===== src/rtl/pixel_proc_pkg.sv =====
// Shared types and per-channel arithmetic for the pixel processing pipeline.
package pixel_proc_pkg;

    localparam int MODE_W   = 2;
    // Widest channel the scalar helper supports; callers zero-extend into it.
    localparam int CH_MAX_W = 32;

    typedef enum logic [MODE_W-1:0] {
        MODE_PASS = 2'd0,
        MODE_INV  = 2'd1,
        MODE_THR  = 2'd2,
        MODE_GRAY = 2'd3
    } mode_e;

    // Single-channel result for every mode except GRAY, which needs all channels.
    function automatic logic [CH_MAX_W-1:0] chan_op(
        input logic [CH_MAX_W-1:0] c,
        input logic [CH_MAX_W-1:0] thr,
        input logic [CH_MAX_W-1:0] max_val,
        input mode_e               mode
    );
        chan_op = c;
        case (mode)
            MODE_INV: chan_op = max_val - c;
            MODE_THR: chan_op = (c >= thr) ? max_val : '0;
            default:  chan_op = c;
        endcase
    endfunction

endpackage


===== src/rtl/pixel_proc_alu.sv =====
// Combinational pixel transform: (pixel, mode, threshold) -> pixel.
module pixel_proc_alu
    import pixel_proc_pkg::*;
#(
    parameter int W   = 8,
    parameter int NCH = 3
) (
    input  logic [NCH*W-1:0] pix,
    input  mode_e            mode,
    input  logic [W-1:0]     thr,
    output logic [NCH*W-1:0] res
);

    logic [W-1:0] gray_y;

    generate
        if (NCH == 3) begin : g_gray
            // Two extra bits hold c0 + 2*c1 + c2 without overflow.
            logic [W+1:0] gray_sum;
            assign gray_sum = (W+2)'(pix[0 +: W])
                            + ((W+2)'(pix[W +: W]) << 1)
                            + (W+2)'(pix[2*W +: W]);
            assign gray_y = W'(gray_sum >> 2);
        end else begin : g_no_gray
            $error("pixel_proc_alu: GRAY mode requires NCH == 3");
            assign gray_y = '0;
        end
    endgenerate

    always_comb begin
        res = '0;
        for (int k = 0; k < NCH; k++) begin
            if (mode == MODE_GRAY) begin
                res[k*W +: W] = gray_y;
            end else begin
                res[k*W +: W] = W'(chan_op(CH_MAX_W'(pix[k*W +: W]),
                                           CH_MAX_W'(thr),
                                           CH_MAX_W'({W{1'b1}}),
                                           mode));
            end
        end
    end

endmodule


===== src/rtl/pixel_proc_pipe.sv =====
// Two-stage pixel pipeline with valid/ready on both sides and a delivered-pixel counter.
module pixel_proc_pipe
    import pixel_proc_pkg::*;
#(
    parameter int W     = 8,
    parameter int NCH   = 3,
    parameter int CNT_W = 16
) (
    input  logic               clk_i,
    input  logic               rst_ni,
    input  logic               valid_i,
    output logic               ready_o,
    input  logic [NCH*W-1:0]   pix_i,
    input  logic [MODE_W-1:0]  mode_i,
    input  logic [W-1:0]       thr_i,
    output logic               valid_o,
    input  logic               ready_i,
    output logic [NCH*W-1:0]   pix_o,
    input  logic               cnt_clr_i,
    output logic [CNT_W-1:0]   pix_cnt_o
);

    // Handshake: a beat moves on a side exactly in the cycle where valid and
    // ready are both high; valid_o/pix_o stay frozen while valid_o && !ready_i.
    // ready_o is combinational from ready_i (no skid buffer), capacity 2.
    logic             s1_valid, s2_valid;
    logic             s1_adv, s2_adv;
    logic [NCH*W-1:0] s1_pix, s2_pix, alu_pix;
    mode_e            s1_mode;
    logic [W-1:0]     s1_thr;
    logic [CNT_W-1:0] cnt;

    assign s2_adv    = !s2_valid || ready_i;
    assign s1_adv    = !s1_valid || s2_adv;
    assign ready_o   = s1_adv;
    assign valid_o   = s2_valid;
    assign pix_o     = s2_pix;
    assign pix_cnt_o = cnt;

    pixel_proc_alu #(.W(W), .NCH(NCH)) u_alu (
        .pix  (s1_pix),
        .mode (s1_mode),
        .thr  (s1_thr),
        .res  (alu_pix)
    );

    always_ff @(posedge clk_i) begin
        if (!rst_ni) begin
            s1_valid <= 1'b0;
            s1_pix   <= '0;
            s1_mode  <= MODE_PASS;
            s1_thr   <= '0;
            s2_valid <= 1'b0;
            s2_pix   <= '0;
            cnt      <= '0;
        end else begin
            if (s1_adv) begin
                s1_valid <= valid_i;
                if (valid_i) begin
                    s1_pix  <= pix_i;
                    s1_mode <= mode_e'(mode_i);
                    s1_thr  <= thr_i;
                end
            end
            if (s2_adv) begin
                s2_valid <= s1_valid;
                if (s1_valid) s2_pix <= alu_pix;
            end
            // Clear wins over a coincident output transfer.
            if (cnt_clr_i) cnt <= '0;
            else if (s2_valid && ready_i) cnt <= cnt + CNT_W'(1);
        end
    end

endmodule


===== config.mk =====
export PLATFORM = asap7
export DESIGN_NAME = pixel_proc_pipe
export DESIGN_NICKNAME = d
export VERILOG_FILES = /design/src/rtl/pixel_proc_pkg.sv /design/src/rtl/pixel_proc_alu.sv /design/src/rtl/pixel_proc_pipe.sv
export SDC_FILE = /design/constraint.sdc
export NUM_CORES = 1
export LEC_CHECK = 0
export BUFFER_PORTS_ARGS = -buffer_cell BUFx2_ASAP7_75t_R
export CORE_UTILIZATION = 35
export CORNER = BC
export DETAILED_ROUTE_END_ITERATION = 8
export HOLD_SLACK_MARGIN = 15.0
export PLACE_DENSITY = 0.51
export SYNTH_ARGS = -nofsm -noshare
export SYNTH_HDL_FRONTEND = slang
export SYNTH_HIERARCHICAL = 1
export SYNTH_MINIMUM_KEEP_SIZE = 0
export SYNTH_SLANG_ARGS = --single-unit

===== constraint.sdc =====
# times in ps, capacitances in fF
create_clock -name clk_i -period 950 [get_ports clk_i]
set_clock_uncertainty 10 [all_clocks]
set_input_delay 47.5 -clock clk_i [delete_from_list [all_inputs] [get_ports clk_i]]
set_output_delay 47.5 -clock clk_i [all_outputs]
set_load 2 [all_outputs]

===== asap7_excerpts/config.mk =====
# Some lines of asap7/config.mk
# A value set with ?= is a default, which the design's own settings replace.
export DONT_USE_CELLS          = *x1p*_ASAP7* *xp*_ASAP7*
export DONT_USE_CELLS          += SDF* ICG*
export MIN_ROUTING_LAYER       ?= M2
export MIN_CLK_ROUTING_LAYER   ?= M4
export MAX_ROUTING_LAYER       ?= M7

===== asap7_excerpts/tech.lef =====
# Some lines of asap7/lef/asap7_tech_1x_201209.lef
LAYER M2
  TYPE ROUTING ;
  DIRECTION HORIZONTAL ;
  WIDTH 0.018 ;
  PITCH 0.045 0.036 ;
END M2
LAYER M3
  TYPE ROUTING ;
  DIRECTION VERTICAL ;
  PITCH 0.036 ;
  WIDTH 0.018 ;
END M3
LAYER M4
  TYPE ROUTING ;
  DIRECTION HORIZONTAL ;
  PITCH 0.048 ;
  WIDTH 0.024 ;
END M4
LAYER M5
  TYPE ROUTING ;
  DIRECTION VERTICAL ;
  PITCH 0.048 ;
  WIDTH 0.024 ;
END M5
LAYER M6
  TYPE ROUTING ;
  DIRECTION HORIZONTAL ;
  PITCH 0.064 ;
  WIDTH 0.032 ;
END M6
LAYER M7
  TYPE ROUTING ;
  DIRECTION VERTICAL ;
  PITCH 0.064 ;
  WIDTH 0.032 ;
  TYPE ROUTING ;
  DIRECTION VERTICAL ;
END M7
# Some lines of asap7/lef/asap7sc7p5t_28_R_1x_220121a.lef
SITE asap7sc7p5t
  CLASS CORE ;
  SIZE 0.054 BY 0.270 ;
END asap7sc7p5t

===== asap7_excerpts/setRC.tcl =====
# Some lines of asap7/setRC.tcl
# Resistance in kohm and capacitance in fF, per um of wire. Final timing uses extracted values instead.
set_layer_rc -layer M2 -resistance 4.62311E-02 -capacitance 1.84542E-01
set_layer_rc -layer M3 -resistance 3.63251E-02 -capacitance 1.53955E-01
set_layer_rc -layer M4 -resistance 2.03083E-02 -capacitance 1.89434E-01
set_layer_rc -layer M5 -resistance 1.93005E-02 -capacitance 1.71593E-01
set_layer_rc -layer M6 -resistance 1.18619E-02 -capacitance 1.76146E-01
set_layer_rc -layer M7 -resistance 1.25311E-02 -capacitance 1.47030E-01
set_wire_rc -signal -resistance 3.23151E-02 -capacitance 1.73323E-01
set_wire_rc -clock -resistance 5.13971E-02 -capacitance 1.44549E-01

===== asap7_excerpts/cells.lib =====
/* An excerpt, not the whole library; the values are those that the flow read. It holds, for a
   selection of cell families, the type with the most total area after synthesis (run 1). Some cells
   of the worst setup path after layout (run 1) are included. Some of that path's arcs have their
   delay table, with only the index points near the path's slews and loads. Of an arc's conditions,
   only those that set its delay on the path are kept. Units and nominal conditions, the same in
   each file, are given once. Everything else is left out. */
/* asap7/lib/NLDM/asap7sc7p5t_AO_RVT_FF_nldm_211120.lib.gz */
library (asap7sc7p5t_AO_RVT_FF_nldm_211120) {
  delay_model : table_lookup;
  capacitive_load_unit (1,ff);
  leakage_power_unit : "1pW";
  time_unit : "1ps";
  voltage_unit : "1V";
  nom_temperature : 0;
  nom_voltage : 0.77;
  operating_conditions (PVT_0P77V_0C) {
    process : 1;
    temperature : 0;
    voltage : 0.77;
  }
  lu_table_template (delay_template_7x7_x1) {
    variable_1 : input_net_transition;
    variable_2 : total_output_net_capacitance;
  }
  cell (AO221x1_ASAP7_75t_R) {
    area : 0.1458;
    pin (Y) {
      direction : output;
      function : "(A1 * A2) + (B1 * B2) + (C)";
      timing () {
        related_pin : "B2";
        timing_sense : positive_unate;
        timing_type : combinational;
        when : "(A1 * !A2 * B1 * !C)";
        cell_fall (delay_template_7x7_x1) {
          index_1 ("5, 10");
          index_2 ("1.44, 2.88");
          values ( \
            "22.1633, 26.4181", \
            "23.3764, 27.6375" \
          );
        }
      }
    }
    pin (A1) {
      direction : input;
      capacitance : 0.524398;
    }
    pin (A2) {
      direction : input;
      capacitance : 0.490212;
    }
    pin (B1) {
      direction : input;
      capacitance : 0.570435;
    }
    pin (B2) {
      direction : input;
      capacitance : 0.537586;
    }
    pin (C) {
      direction : input;
      capacitance : 0.534412;
    }
  }
}
/* asap7/lib/NLDM/asap7sc7p5t_INVBUF_RVT_FF_nldm_220122.lib.gz */
library (asap7sc7p5t_INVBUF_RVT_FF_nldm_211120) {
  lu_table_template (delay_template_7x7_x1) {
    variable_1 : input_net_transition;
    variable_2 : total_output_net_capacitance;
  }
  cell (INVx1_ASAP7_75t_R) {
    area : 0.04374;
    leakage_power () {
      value : 32.6162;
    }
    pin (Y) {
      direction : output;
      function : "!A";
      timing () {
        related_pin : "A";
        timing_sense : negative_unate;
        timing_type : combinational;
        cell_rise (delay_template_7x7_x1) {
          index_1 ("10, 20, 40");
          index_2 ("1.44, 2.88, 5.76, 11.52");
          values ( \
            "8.77241, 12.5882, 20.1878, 35.2695", \
            "11.5546, 16.0743, 23.6779, 38.7117", \
            "15.3862, 21.4407, 30.6086, 45.8807" \
          );
        }
      }
    }
    pin (A) {
      direction : input;
      capacitance : 0.683716;
    }
  }
}
/* asap7/lib/NLDM/asap7sc7p5t_OA_RVT_FF_nldm_211120.lib.gz */
library (asap7sc7p5t_OA_RVT_FF_nldm_211120) {
  lu_table_template (delay_template_7x7_x1) {
    variable_1 : input_net_transition;
    variable_2 : total_output_net_capacitance;
  }
  cell (OA211x2_ASAP7_75t_R) {
    area : 0.11664;
    leakage_power () {
      value : 109.87;
    }
    pin (Y) {
      direction : output;
      function : "(A1 * B * C) + (A2 * B * C)";
      timing () {
        related_pin : "B";
        timing_sense : positive_unate;
        timing_type : combinational;
        when : "(A1 * A2 * C)";
        cell_fall (delay_template_7x7_x1) {
          index_1 ("10, 20");
          index_2 ("1.44, 2.88");
          values ( \
            "27.1545, 30.0301", \
            "30.2822, 33.1619" \
          );
        }
      }
    }
    pin (A1) {
      direction : input;
      capacitance : 0.541166;
    }
    pin (A2) {
      direction : input;
      capacitance : 0.570419;
    }
    pin (B) {
      direction : input;
      capacitance : 0.437017;
    }
    pin (C) {
      direction : input;
      capacitance : 0.447261;
    }
  }
}
/* asap7/lib/NLDM/asap7sc7p5t_SIMPLE_RVT_FF_nldm_211120.lib.gz */
library (asap7sc7p5t_SIMPLE_RVT_FF_nldm_250407) {
  lu_table_template (delay_template_7x7) {
    variable_1 : input_net_transition;
    variable_2 : total_output_net_capacitance;
  }
  cell (MAJx2_ASAP7_75t_R) {
    area : 0.13122;
    pin (Y) {
      direction : output;
      function : "(A * B) + (A * C) + (B * C)";
      timing () {
        related_pin : "A";
        timing_sense : positive_unate;
        timing_type : combinational;
        when : "(B * !C)";
        cell_fall (delay_template_7x7) {
          index_1 ("10, 20, 40");
          index_2 ("1.44, 2.88");
          values ( \
            "20.2179, 22.7598", \
            "23.2714, 25.7979", \
            "28.4215, 31.0341" \
          );
        }
      }
    }
    pin (A) {
      direction : input;
      capacitance : 0.660089;
    }
    pin (B) {
      direction : input;
      capacitance : 1.2507;
    }
    pin (C) {
      direction : input;
      capacitance : 1.07706;
    }
  }
  cell (OR3x1_ASAP7_75t_R) {
    area : 0.08748;
    pin (Y) {
      direction : output;
      function : "(A) + (B) + (C)";
      timing () {
        related_pin : "B";
        timing_sense : positive_unate;
        timing_type : combinational;
        cell_fall (delay_template_7x7) {
          index_1 ("5, 10, 20");
          index_2 ("0.72, 1.44, 2.88");
          values ( \
            "19.2169, 21.7814, 26.0397", \
            "20.2748, 22.8326, 27.0857", \
            "22.4748, 25.0305, 29.2927" \
          );
        }
      }
    }
    pin (A) {
      direction : input;
      capacitance : 0.653695;
    }
    pin (B) {
      direction : input;
      capacitance : 0.613187;
    }
    pin (C) {
      direction : input;
      capacitance : 0.646268;
    }
  }
  cell (XOR2x2_ASAP7_75t_R) {
    area : 0.16038;
    cell_leakage_power : 157.72;
    leakage_power () {
      value : 157.72;
    }
    pin (Y) {
      direction : output;
      function : "(A * !B) + (!A * B)";
    }
    pin (A) {
      direction : input;
      capacitance : 0.995826;
    }
    pin (B) {
      direction : input;
      capacitance : 1.08174;
    }
  }
}
/* asap7/lib/NLDM/asap7sc7p5t_SEQ_RVT_FF_nldm_220123.lib */
library (asap7sc7p5t_SEQ_RVT_FF_nldm_220123) {
  lu_table_template (delay_template_7x7) {
    variable_1 : input_net_transition;
    variable_2 : total_output_net_capacitance;
  }
  cell (DFFHQNx1_ASAP7_75t_R) {
    area : 0.2916;
    leakage_power () {
      value : 150.698;
    }
    pin (QN) {
      direction : output;
      function : "IQN";
      timing () {
        related_pin : "CLK";
        timing_sense : non_unate;
        timing_type : rising_edge;
        cell_fall (delay_template_7x7) {
          index_1 ("10, 20, 40");
          index_2 ("0.72, 1.44");
          values ( \
            "33.746, 37.3171", \
            "36.461, 40.0331", \
            "40.3932, 43.9543" \
          );
        }
      }
    }
    pin (CLK) {
      direction : input;
      capacitance : 0.52201;
    }
    pin (D) {
      direction : input;
      capacitance : 0.62135;
    }
    ff (IQN,IQNN) {
      clocked_on : "CLK";
      next_state : "!D";
    }
  }
}

---- The excerpt's cells in the synthesized netlist (run 1) ----
cells by type
  cell type         number  total area (µm²)
  DFFHQNx1          76      22.162
  OA211x2           68      7.932
  XOR2x2            30      4.811
  INVx1             103     4.505
  AO221x1           16      2.333
  MAJx2             9       1.181
  OR3x1             13      1.137
  other types (31)  249     24.976
  all cells         564     69.036

---- Slew, load and delay along the final worst setup path (run 1) ----
With extracted wires. A load is pins plus wire; the timer also models wire resistance, so a delay can differ from the table's value at that load.
launch
  path kind ............................... flip-flop to flip-flop
  launch clock arrival .................... 48.1 ps
arc by arc
  cell type  timing arc  transitions   input wire delay (ps)  input slew (ps)  fanout  load (fF)  cell delay (ps)  output arrival (ps)
  DFFHQNx1   CLK -> QN   rise -> fall  0.0                    18.8             1       0.70       36.0             84.2
  INVx1      A -> Y      fall -> rise  0.0                    12.5             4       3.69       15.4             99.6
  INVx1      A -> Y      rise -> fall  0.5                    25.1             2       3.22       16.1             116.2
  FAx1       CI -> CON   fall -> rise  0.5                    21.7             4       4.66       39.1             155.8
  FAx1       CON -> SN   rise -> fall  0.0                    68.7             2       3.20       30.4             186.2
  FAx1       B -> CON    fall -> rise  0.5                    66.8             2       1.94       38.0             224.7
  INVx1      A -> Y      rise -> fall  0.1                    47.8             1       0.70       9.7              234.5
  MAJx2      A -> Y      fall -> fall  0.1                    12.5             2       1.35       20.8             255.3
  AO221x1    B2 -> Y     fall -> fall  0.1                    9.0              2       2.29       25.5             281.0
  OA211x2    B -> Y      fall -> fall  0.3                    17.0             1       0.70       27.8             309.1
  OR3x1      A -> Y      fall -> fall  0.1                    9.3              3       2.24       23.9             333.1
  OR3x1      B -> Y      fall -> fall  0.1                    16.4             1       0.84       22.1             355.3
  OA211x2    A1 -> Y     fall -> fall  0.1                    9.3              1       0.68       21.8             377.2
end of the path
  data arrival time ....................... 377.2 ps
  required time ........................... 985.6 ps
  slack ................................... 608.4 ps

==> out/metrics.csv, run 1 <==
metric;value;unit
max-cap-violations;0;
io-pin-count;81;
clkSinkCount;76;
grt_start_max_net_pins;67;
hold_viol;0;
tritoncts;built;
die_w;16.0;um
vias;5165;
slew_violations;0;
core-area;193;um2
drt_wl_total;1.49;mm
yosysTopAreaCellShare;32.1;%
grt_pass1_vias;4750;
dr.pass1.iters;3;
cp_max_fo;4;
slew_headroom;36.5;%
finalCriticalPeriod;342;ps
required;986;ps
drt-initial-drc-count;133;
cts.htree.levels;3;
start_kind;flip-flop;
ys_types;38;
p_per_area;4280;nW/um2
synth_common_cells;103 x INVx1, 76 x DFFHQNx1, 68 x OA211x2;
synth_top_cell_by_area;DFFHQNx1;
path_cells;INVx1 > INVx1 > FAx1 > FAx1 > INVx1 > MAJx2 > AO221x1 > OA211x2 > OR3x1 > OR3x1 > OA211x2;
synthTopCellsByArea;DFFHQNx1 32%, OA211x2 11%, XOR2x2 7.0%, INVx1 6.5%, AO21x1 6.3%;
holdPathEnd;s1_pix[5]$_SDFFE_PN0P_;
grt_usage;7.06;%
netlist_area;69.0;um2
rows;51;
yosysWarnings;33;
clock-root-buffer;BUFx4;
worstSkewPairLatency;49;ps
min_path_cells;3;
rr_worst_depth;11;
synthMostInstantiatedCell;INVx1;
clk_pin_slew;20;ps
area_growth;16.5;%
grt_overflow;0;
rsz0062_at_grt;no;
diodes;0;
synth_nets;611;
ant_nets;0;
wl_per_cell;1.95;um
ir_drop;0.00108;V
ff2ff_setup_slack;608;ps
die-area;257;um2
critPathLaunch;s1_pix[18]$_SDFFE_PN0P_;
hold_class;primary input to flip-flop;
clock.fmax;2930;MHz
worstMarginPinSlew;203;ps
p_total;0.000344;W
ys_seq_area_share;32.1;%
ys.flop_type;DFFHQNx1;
drive_gt1_share;45.5;%
endpoint_kind;flip-flop;
dp.cells;710;
slowest_delay;69;ps
async_flop_share;0;%
nFillCells;992;
numPortBuffers;80;
grt_first_pass_wirelength;2.36;mm
fin_setup_tns;0;ps
setup_violations;0;
vias_per_cell;6.74;
crit_top_cell;INVx1;
nets;706;
hold_path.startpoint;pix_i[5];
timing.final.crit_share;36.0;%
netlist_instances;564;
start_util;35.8;%
utilization;41.7;%
routabilityCongestion;0.532;
p_leak;50.7;nW
final_cells;766;
worst_ep_arrival_time;377;ps
r2r_start;s1_pix[18]$_SDFFE_PN0P_;
drc_errors;0;
clock_path_buffers;2;
rr_endpoint;pix_o[15]$_SDFFE_PN0P_;
die_h;16.0;um
avgSynthCellArea;0.122;um2
status;complete, no violations;
crit_slowest_cell;FAx1;
ys_seq_elements;76;
post-dp-hpwl;1.11;mm
critPathKind;flip-flop to flip-flop;
cts_buffers;9;
==> cell usage in the layout (no fill, tap or decap), types with 12 or more instances in the layout <==
cell type,instances
XOR2x2,30
INVx1,103
OR2x2,13
AO221x1,16
DFFHQNx1,76
NAND2x1,35
AND3x1,15
AO21x1,50
OA211x2,68
NOR2x1,17
OR3x1,13
BUFx2,121
AND2x2,12
==> sequential cells by signal, indices dropped and copies added, names as in the netlist <==
signal / count
pix_o: 24
s1_pix: 24
pix_cnt_o: 16
s1_thr: 8
s1_mode: 2
s1_valid: 1
valid_o: 1
==> how the worst max path moves through the flow <==
| stage | end | cells past startpoint |
|---|---|---|
| after global routing | pix_o[15]$_SDFFE_PN0P_ | 11 |
| after floorplan | pix_o[23]$_SDFFE_PN0P_ | 11 |
| after CTS | pix_o[15]$_SDFFE_PN0P_ | 11 |
| after global placement | s1_mode[1]$_SDFFE_PN0P_ | 4 |
| final | pix_o[15]$_SDFFE_PN0P_ | 11 |
| after detailed placement | s1_pix[12]$_SDFFE_PN0P_ | 4 |
==> report_power, final <==
group | switching (W) | internal [W]
clock network | 0.0000463 | 0.0000608
registers | 0.00000352 | 0.000129
logic | 0.0000484 | 0.0000566
==> layer usage <==
metal	wire length, um	track usage, %
M2	662	16.9
M3	679	13.2
M4	95	1.84
M5	56	2.57
M6	0	0
M7	0	0
==> what timing repair did <==
action                    CTS  global route
gates resized for setup     0             0
hold buffers               35             5
hold endpoints to repair   35             5
setup buffers               0             0
==> cell type report <==
class / instances / area, um2 / area share, %
Clock buffer: 13 / 2.10 / 2.61
Clock inverter: 3 / 0.248 / 0.308
Inverter: 107 / 4.74 / 5.89
Multi-Input combinational cell: 345 / 39.4 / 49.0
Sequential cell: 76 / 22.2 / 27.6
Tap cell: 102 / 2.97 / 3.70
Timing Repair Buffer: 120 / 8.75 / 10.9
==> through the flow <==
stage / worst slack [ps] / hold WS (ps) / area (um2)
2_1_floorplan: 631 / 38.7 / 69.0
3_3_place_gp: 598 / 40.4 / 75.1
3_5_place_dp: 600 / 40.4 / 75.1
4_1_cts: 607 / 16.3 / 80.0
5_1_grt: 596 / 15.1 / 80.4
6_report: 608 / 18.6 / 80.4
==> critical path: cells and delay by family, from the launching register on <==
kind | cells | cell delay, ps
flip-flops | 1 | 36
AO/OA/AOI/OAI | 3 | 75
adder cells (fa/ha/maj) | 3 | 128
buffers and inverters | 3 | 41
AND/OR/NAND/NOR | 2 | 46
==> logic make-up (layout without fill, tap and decap cells) <==
| family | Yosys count | in the layout | share of synthesized area [%] |
|---|---|---|---|
| simple gates | 122 | 122 | 16.0 |
| fa+ha+maj | 17 | 17 | 4.08 |
| buf+inv | 143 | 243 | 10.8 |
| flops | 76 | 76 | 32.1 |
| compound gates | 166 | 166 | 27.7 |
| xor+xnor | 40 | 40 | 9.31 |
Power figures use the tool's default switching activity.
==> run 2, diff against run 1 <==
- PLACE_DENSITY: 0.51 -> 0.53
- clock period: 950 -> 310 ps (I/O delays scaled with it)
==> run 2 against run 1 <==
Sequential share of layout area down 3.3 points; global-route usage up 0.77 points; first-iteration DRC count up 34%; highest routed layer unchanged.
==> out/metrics.csv, run 2 (synthesis results as in run 1) <==
metric;value;unit
hold_viol;0;
timing.final.crit_share;97.3;%
die_h;16.0;um
required;346;ps
grt_first_pass_wirelength;2.64;mm
endpoint_kind;flip-flop;
p_leak;58.1;nW
p_per_area;11400;nW/um2
vias;5812;
ant_nets;0;
start_kind;flip-flop;
tritoncts;built;
io-pin-count;81;
ir_drop;0.00331;V
core-area;193;um2
finalCriticalPeriod;302;ps
routabilityCongestion;0.535;
clkSinkCount;76;
worstMarginPinSlew;96.0;ps
wl_per_cell;1.79;um
grt_overflow;0;
clock.fmax;3310;MHz
clock-root-buffer;BUFx4;
setup_violations;0;
critPathKind;flip-flop to flip-flop;
area_growth;32.5;%
hold_class;primary input to flip-flop;
cp_max_fo;3;
clock_path_buffers;2;
fin_hold_ws;18.0;ps
p_clk_share;24.5;%
drc_errors;0;
dr.pass1.iters;4;
numPortBuffers;80;
clk_pin_slew;20;ps
grt_pass1_vias;5481;
slew_headroom;70.0;%
drt-initial-drc-count;178;
worst_ep_arrival_time;338;ps
nets;853;
switchingPower;0.000316;W
layout_setup_ws;8.25;ps
vias_per_cell;6.37;
p_seq_share;39.1;%
die-area;257;um2
grt_start_max_net_pins;39;
start_util;35.8;%
status;complete, no violations;
p_comb_share;36.5;%
final_cell_mix;229 x BUFx2, 93 x INVx1, 76 x DFFHQNx1, 68 x OA211x2, 50 x AO21x1;
slew_violations;0;
worstSkewPairLatency;48;ps
p_int;0.000722;W
grt_usage;7.83;%
diodes;0;
dpl_cell_area;78.3;um2
cts_buffers;9;
final_common_cell;BUFx2;
max-cap-violations;0;
post-dp-hpwl;1.20;mm
rsz0062_at_grt;yes;
place_ws;-7.61;ps
rows;51;
die_w;16.0;um
cts.htree.levels;3;
fin_setup_tns;0;ps
switching_share;30.4;%
drive_gt1_share;56.6;%
drt_wl_total;1.64;mm
finalInstanceArea;91.4;um2
## run 2: worst paths after layout
kind	start	cells past startpoint	slack (ps)	end
min	rst_ni	3	18	s1_valid$_SDFFE_PN0P_
max	s1_pix[9]$_SDFFE_PN0P_	12	8	pix_o[7]$_SDFFE_PN0P_
min reg2reg	pix_cnt_o[2]$_SDFFE_PP0P_	2	42	pix_cnt_o[3]$_SDFFE_PP0P_
max reg2reg	s1_pix[9]$_SDFFE_PN0P_	12	8	pix_o[7]$_SDFFE_PN0P_
## run 2: critical path, stage by stage, from the launching register on
cell,delay (ps)
DFFHQNx1,40
INVx2,9
INVx2,7
FAx1,46
BUFx3,20
FAx1,18
INVx1,9
MAJx2,21
AO221x1,25
OA211x2,27
OR3x1,23
OR3x1,21
OA211x2,22
## run 2: layer usage
metal  part of all wire (%)  wire [um]  GRT usage, %  up-vias
M1                        -          -             -     2383
M5                      3.2         53          2.56        0
M4                      6.7        110          2.15       50
M2                       44        716          18.6     3093
M6                        0          0             0        0
M3                       46        755          14.9      286
M7                        0          0             0        -
## run 2: timing repair
action                                  in CTS  in global routing
cloned                                       0                  0
pin swaps                                    1                  4
setup buffers                                2                  3
endpoints found under the hold margin       50                  0
hold buffers                               148                  0
endpoints found under the setup margin       3                  3
resized for setup                            0                  0
## run 2: layout make-up
type	count	area [um2]
fill	1065	101
multi-input combinational	345	39.4
sequential	76	22.2
timing repair buffer	267	20.1
inverter	107	4.88
tap	102	2.97
clock buffer	12	1.34
clock inverter	4	0.569
## run 2: per-stage QoR
step	total power (W)	util, %	instances
CTS	0.00104	47.3	910
finish	0.00104	47.5	913
detailed placement	0.000751	40.7	744
global route	0.00107	47.5	913
global placement	0.000749	40.7	744
floorplan	0.000686	-	564
## run 2: power by group through the flow
stage	Clock (W)	Sequential, W	Combinational [W]
2_1_floorplan	0	0.000418	0.000268
3_3_place_gp	0	0.000419	0.000330
3_5_place_dp	0	0.000419	0.000331
4_1_cts	0.000256	0.000406	0.000376
5_1_grt	0.000269	0.000407	0.000396
6_report	0.000254	0.000406	0.000379
==> run 3, diff against run 2 <==
- SYNTH_HIERARCHICAL: 1 -> default
- SYNTH_MINIMUM_KEEP_SIZE: 0 -> default
==> run 3 against run 2 <==
Fmax is 1.0% higher; utilization fell by 0.41 points; design area is 4.3% lower; sequential power up 2%; cell count is 6.1% lower; combinational power is 11% lower; clock power is 9.8% higher; critical endpoint is now pix_o[22]$_SDFFE_PN0P_.
==> out/metrics.csv, run 3 <==
metric;value;unit
status;complete, no violations;
max-cap-violations;0;
grt_first_pass_wirelength;2.50;mm
ir_drop;0.00406;V
yosysWarnings;1;
final_common_cell;BUFx2;
drive_gt1_share;57.1;%
synth-compound-area-share;30.7;%
grt_start_max_net_pins;62;
async_flop_share;0;%
dpl_cell_area;74.8;um2
cts_buffers;9;
synth_xor_area_share;10.1;%
worstMarginPinSlew;159;ps
ys.flop_type;DFFHQNx1;
final_cell_mix;224 x BUFx2, 88 x INVx1, 76 x DFFHQNx1, 51 x OA21x2, 50 x AO21x1;
netlist_area;67.0;um2
yosys.area_share.simple;13.9;%
fin_hold_ws;17.2;ps
synth_common_cells;89 x INVx1, 76 x DFFHQNx1, 51 x OA21x2;
drt-initial-drc-count;101;
numPortBuffers;80;
clkSinkCount;76;
ant_nets;0;
rsz0062_at_grt;no;
worst_ep_arrival_time;329;ps
slew_violations;0;
nets;801;
ys_types;32;
start_kind;flip-flop;
vias;5538;
synth_nets;578;
core-area;186;um2
required;340;ps
endpoint_kind;flip-flop;
clock-root-buffer;BUFx4;
slew_headroom;50.3;%
grt_usage;7.78;%
wl_per_cell;1.84;um
synthMostInstantiatedCell;INVx1;
clk_pin_slew;19;ps
finalInstanceArea;87.5;um2
synth_comb_area_leader;compound AO/OA/AOI/OAI gates;
avgSynthCellArea;0.126;um2
drt_wl_total;1.58;mm
drc_errors;0;
synthTopCellsByArea;DFFHQNx1 33%, OA21x2 7.8%, XOR2x2 7.2%, OA211x2 6.6%, AO21x1 6.5%;
post-dp-hpwl;1.16;mm
critPathKind;flip-flop to flip-flop;
vias_per_cell;6.46;
grt_pass1_vias;5248;
ys_seq_area_share;33.1;%
grt_overflow;0;
dr.pass1.iters;3;
clock.fmax;3350;MHz
die-area;251;um2
timing.final.crit_share;96.4;%
die_h;15.8;um
p_per_area;11800;nW/um2
tritoncts;built;
synth_top_cell_by_area;DFFHQNx1;
diodes;0;
p_leak;55.5;nW
start_util;36.0;%
ys_seq_elements;76;
hold_viol;0;
netlist_instances;531;
rows;50;
cts.htree.levels;3;
cp_max_fo;4;
routabilityCongestion;0.525;
clock_path_buffers;2;
worstSkewPairLatency;48;ps
hold_class;primary input to flip-flop;
yosys.area_share.adder;3.42;%
io-pin-count;81;
yosysTopAreaCellShare;33.1;%
die_w;15.8;um
setup_violations;0;
area_growth;30.6;%
finalCriticalPeriod;299;ps
[run 3: cell types whose count changed in the layout (fill, tap and decap cells not counted), moves of 6 or more]
| cell | previous run | this run |
|---|---|---|
| NAND2x1 | 35 | 16 |
| INVx2 | 14 | 1 |
| AO221x1 | 16 | 3 |
| NOR2x1 | 17 | 6 |
| OR4x1 | 2 | 11 |
| BUFx3 | 38 | 16 |
| OA211x2 | 68 | 38 |
| AND2x2 | 12 | 21 |
| AOI22x1 | 2 | 9 |
| AO22x1 | 5 | 11 |
| OA21x2 | 8 | 51 |
[run 3: cell type report]
class | count | area [um2]
fill | 974 | 98.4
multi-input combinational | 338 | 38.9
sequential | 76 | 22.2
timing repair buffer | 240 | 17.7
inverter | 89 | 3.91
tap | 100 | 2.92
clock buffer | 12 | 1.71
clock inverter | 2 | 0.175
[run 3: cells by family (layout without fill, tap and decap cells)]
logic type / after synthesis / after routing
AND/OR/NAND/NOR: 102 / 102
AO/OA/AOI/OAI: 181 / 181
adder cells (fa/ha/maj): 13 / 13
XOR/XNOR: 42 / 42
buffers and inverters: 117 / 343
flip-flops: 76 / 76
[run 3: final timing paths]
path,from,to,slack [ps],depth (start not counted)
max reg2reg,s1_pix[13]$_SDFFE_PN0P_,pix_o[22]$_SDFFE_PN0P_,11,8
min reg2reg,pix_cnt_o[11]$_SDFFE_PP0P_,pix_cnt_o[11]$_SDFFE_PP0P_,38,2
max,s1_pix[13]$_SDFFE_PN0P_,pix_o[22]$_SDFFE_PN0P_,11,8
min,valid_i,s1_valid$_SDFFE_PN0P_,17,3
[run 3: critical path: stages, from the launching register on]
cell and delay [ps]:
DFFHQNx1 49, INVx1 20, FAx1 69, XOR2x2 40, AND4x1 28, OA21x2 18
OR4x1 11, AND3x1 24, OA21x2 19
[run 3: routing by layer]
metal	vias up	GRT usage, %	wire length [um]
M2	3015	19.1	715
M4	42	2.31	113
M5	0	2.03	41
M7	-	0	0
M1	2238	-	-
M6	0	0	0
M3	243	14.5	709
[run 3: power breakdown]
part	total, W	internal, W	switching (W)	leakage (nW)
clock network	0.000279	0.000146	0.000134	1.59
logic	0.000339	0.000192	0.000147	41.6
registers	0.000414	0.000394	0.0000196	12.3
[run 3: stage by stage]
step	setup WS (ps)	setup TNS (ps)	std cells	total power (W)	util [%]
5_1_grt	0.169	0	857	0.00106	47.1
3_3_place_gp	4.59	0	695	0.000719	40.2
4_1_cts	1.81	0	852	0.00103	46.8
3_5_place_dp	-1.53	-4.38	695	0.000720	40.2
2_1_floorplan	16.8	0	531	0.000668	-
6_report	11.3	0	857	0.00103	47.1
[run 3: timing repair]
| item | CTS | global route |
|---|---|---|
| hold buffers | 143 | 1 |
| endpoints found under the hold margin | 52 | 1 |
| endpoints found under the setup margin | 0 | 6 |
| setup buffers | 0 | 4 |
| gates resized for setup | 0 | 1 |
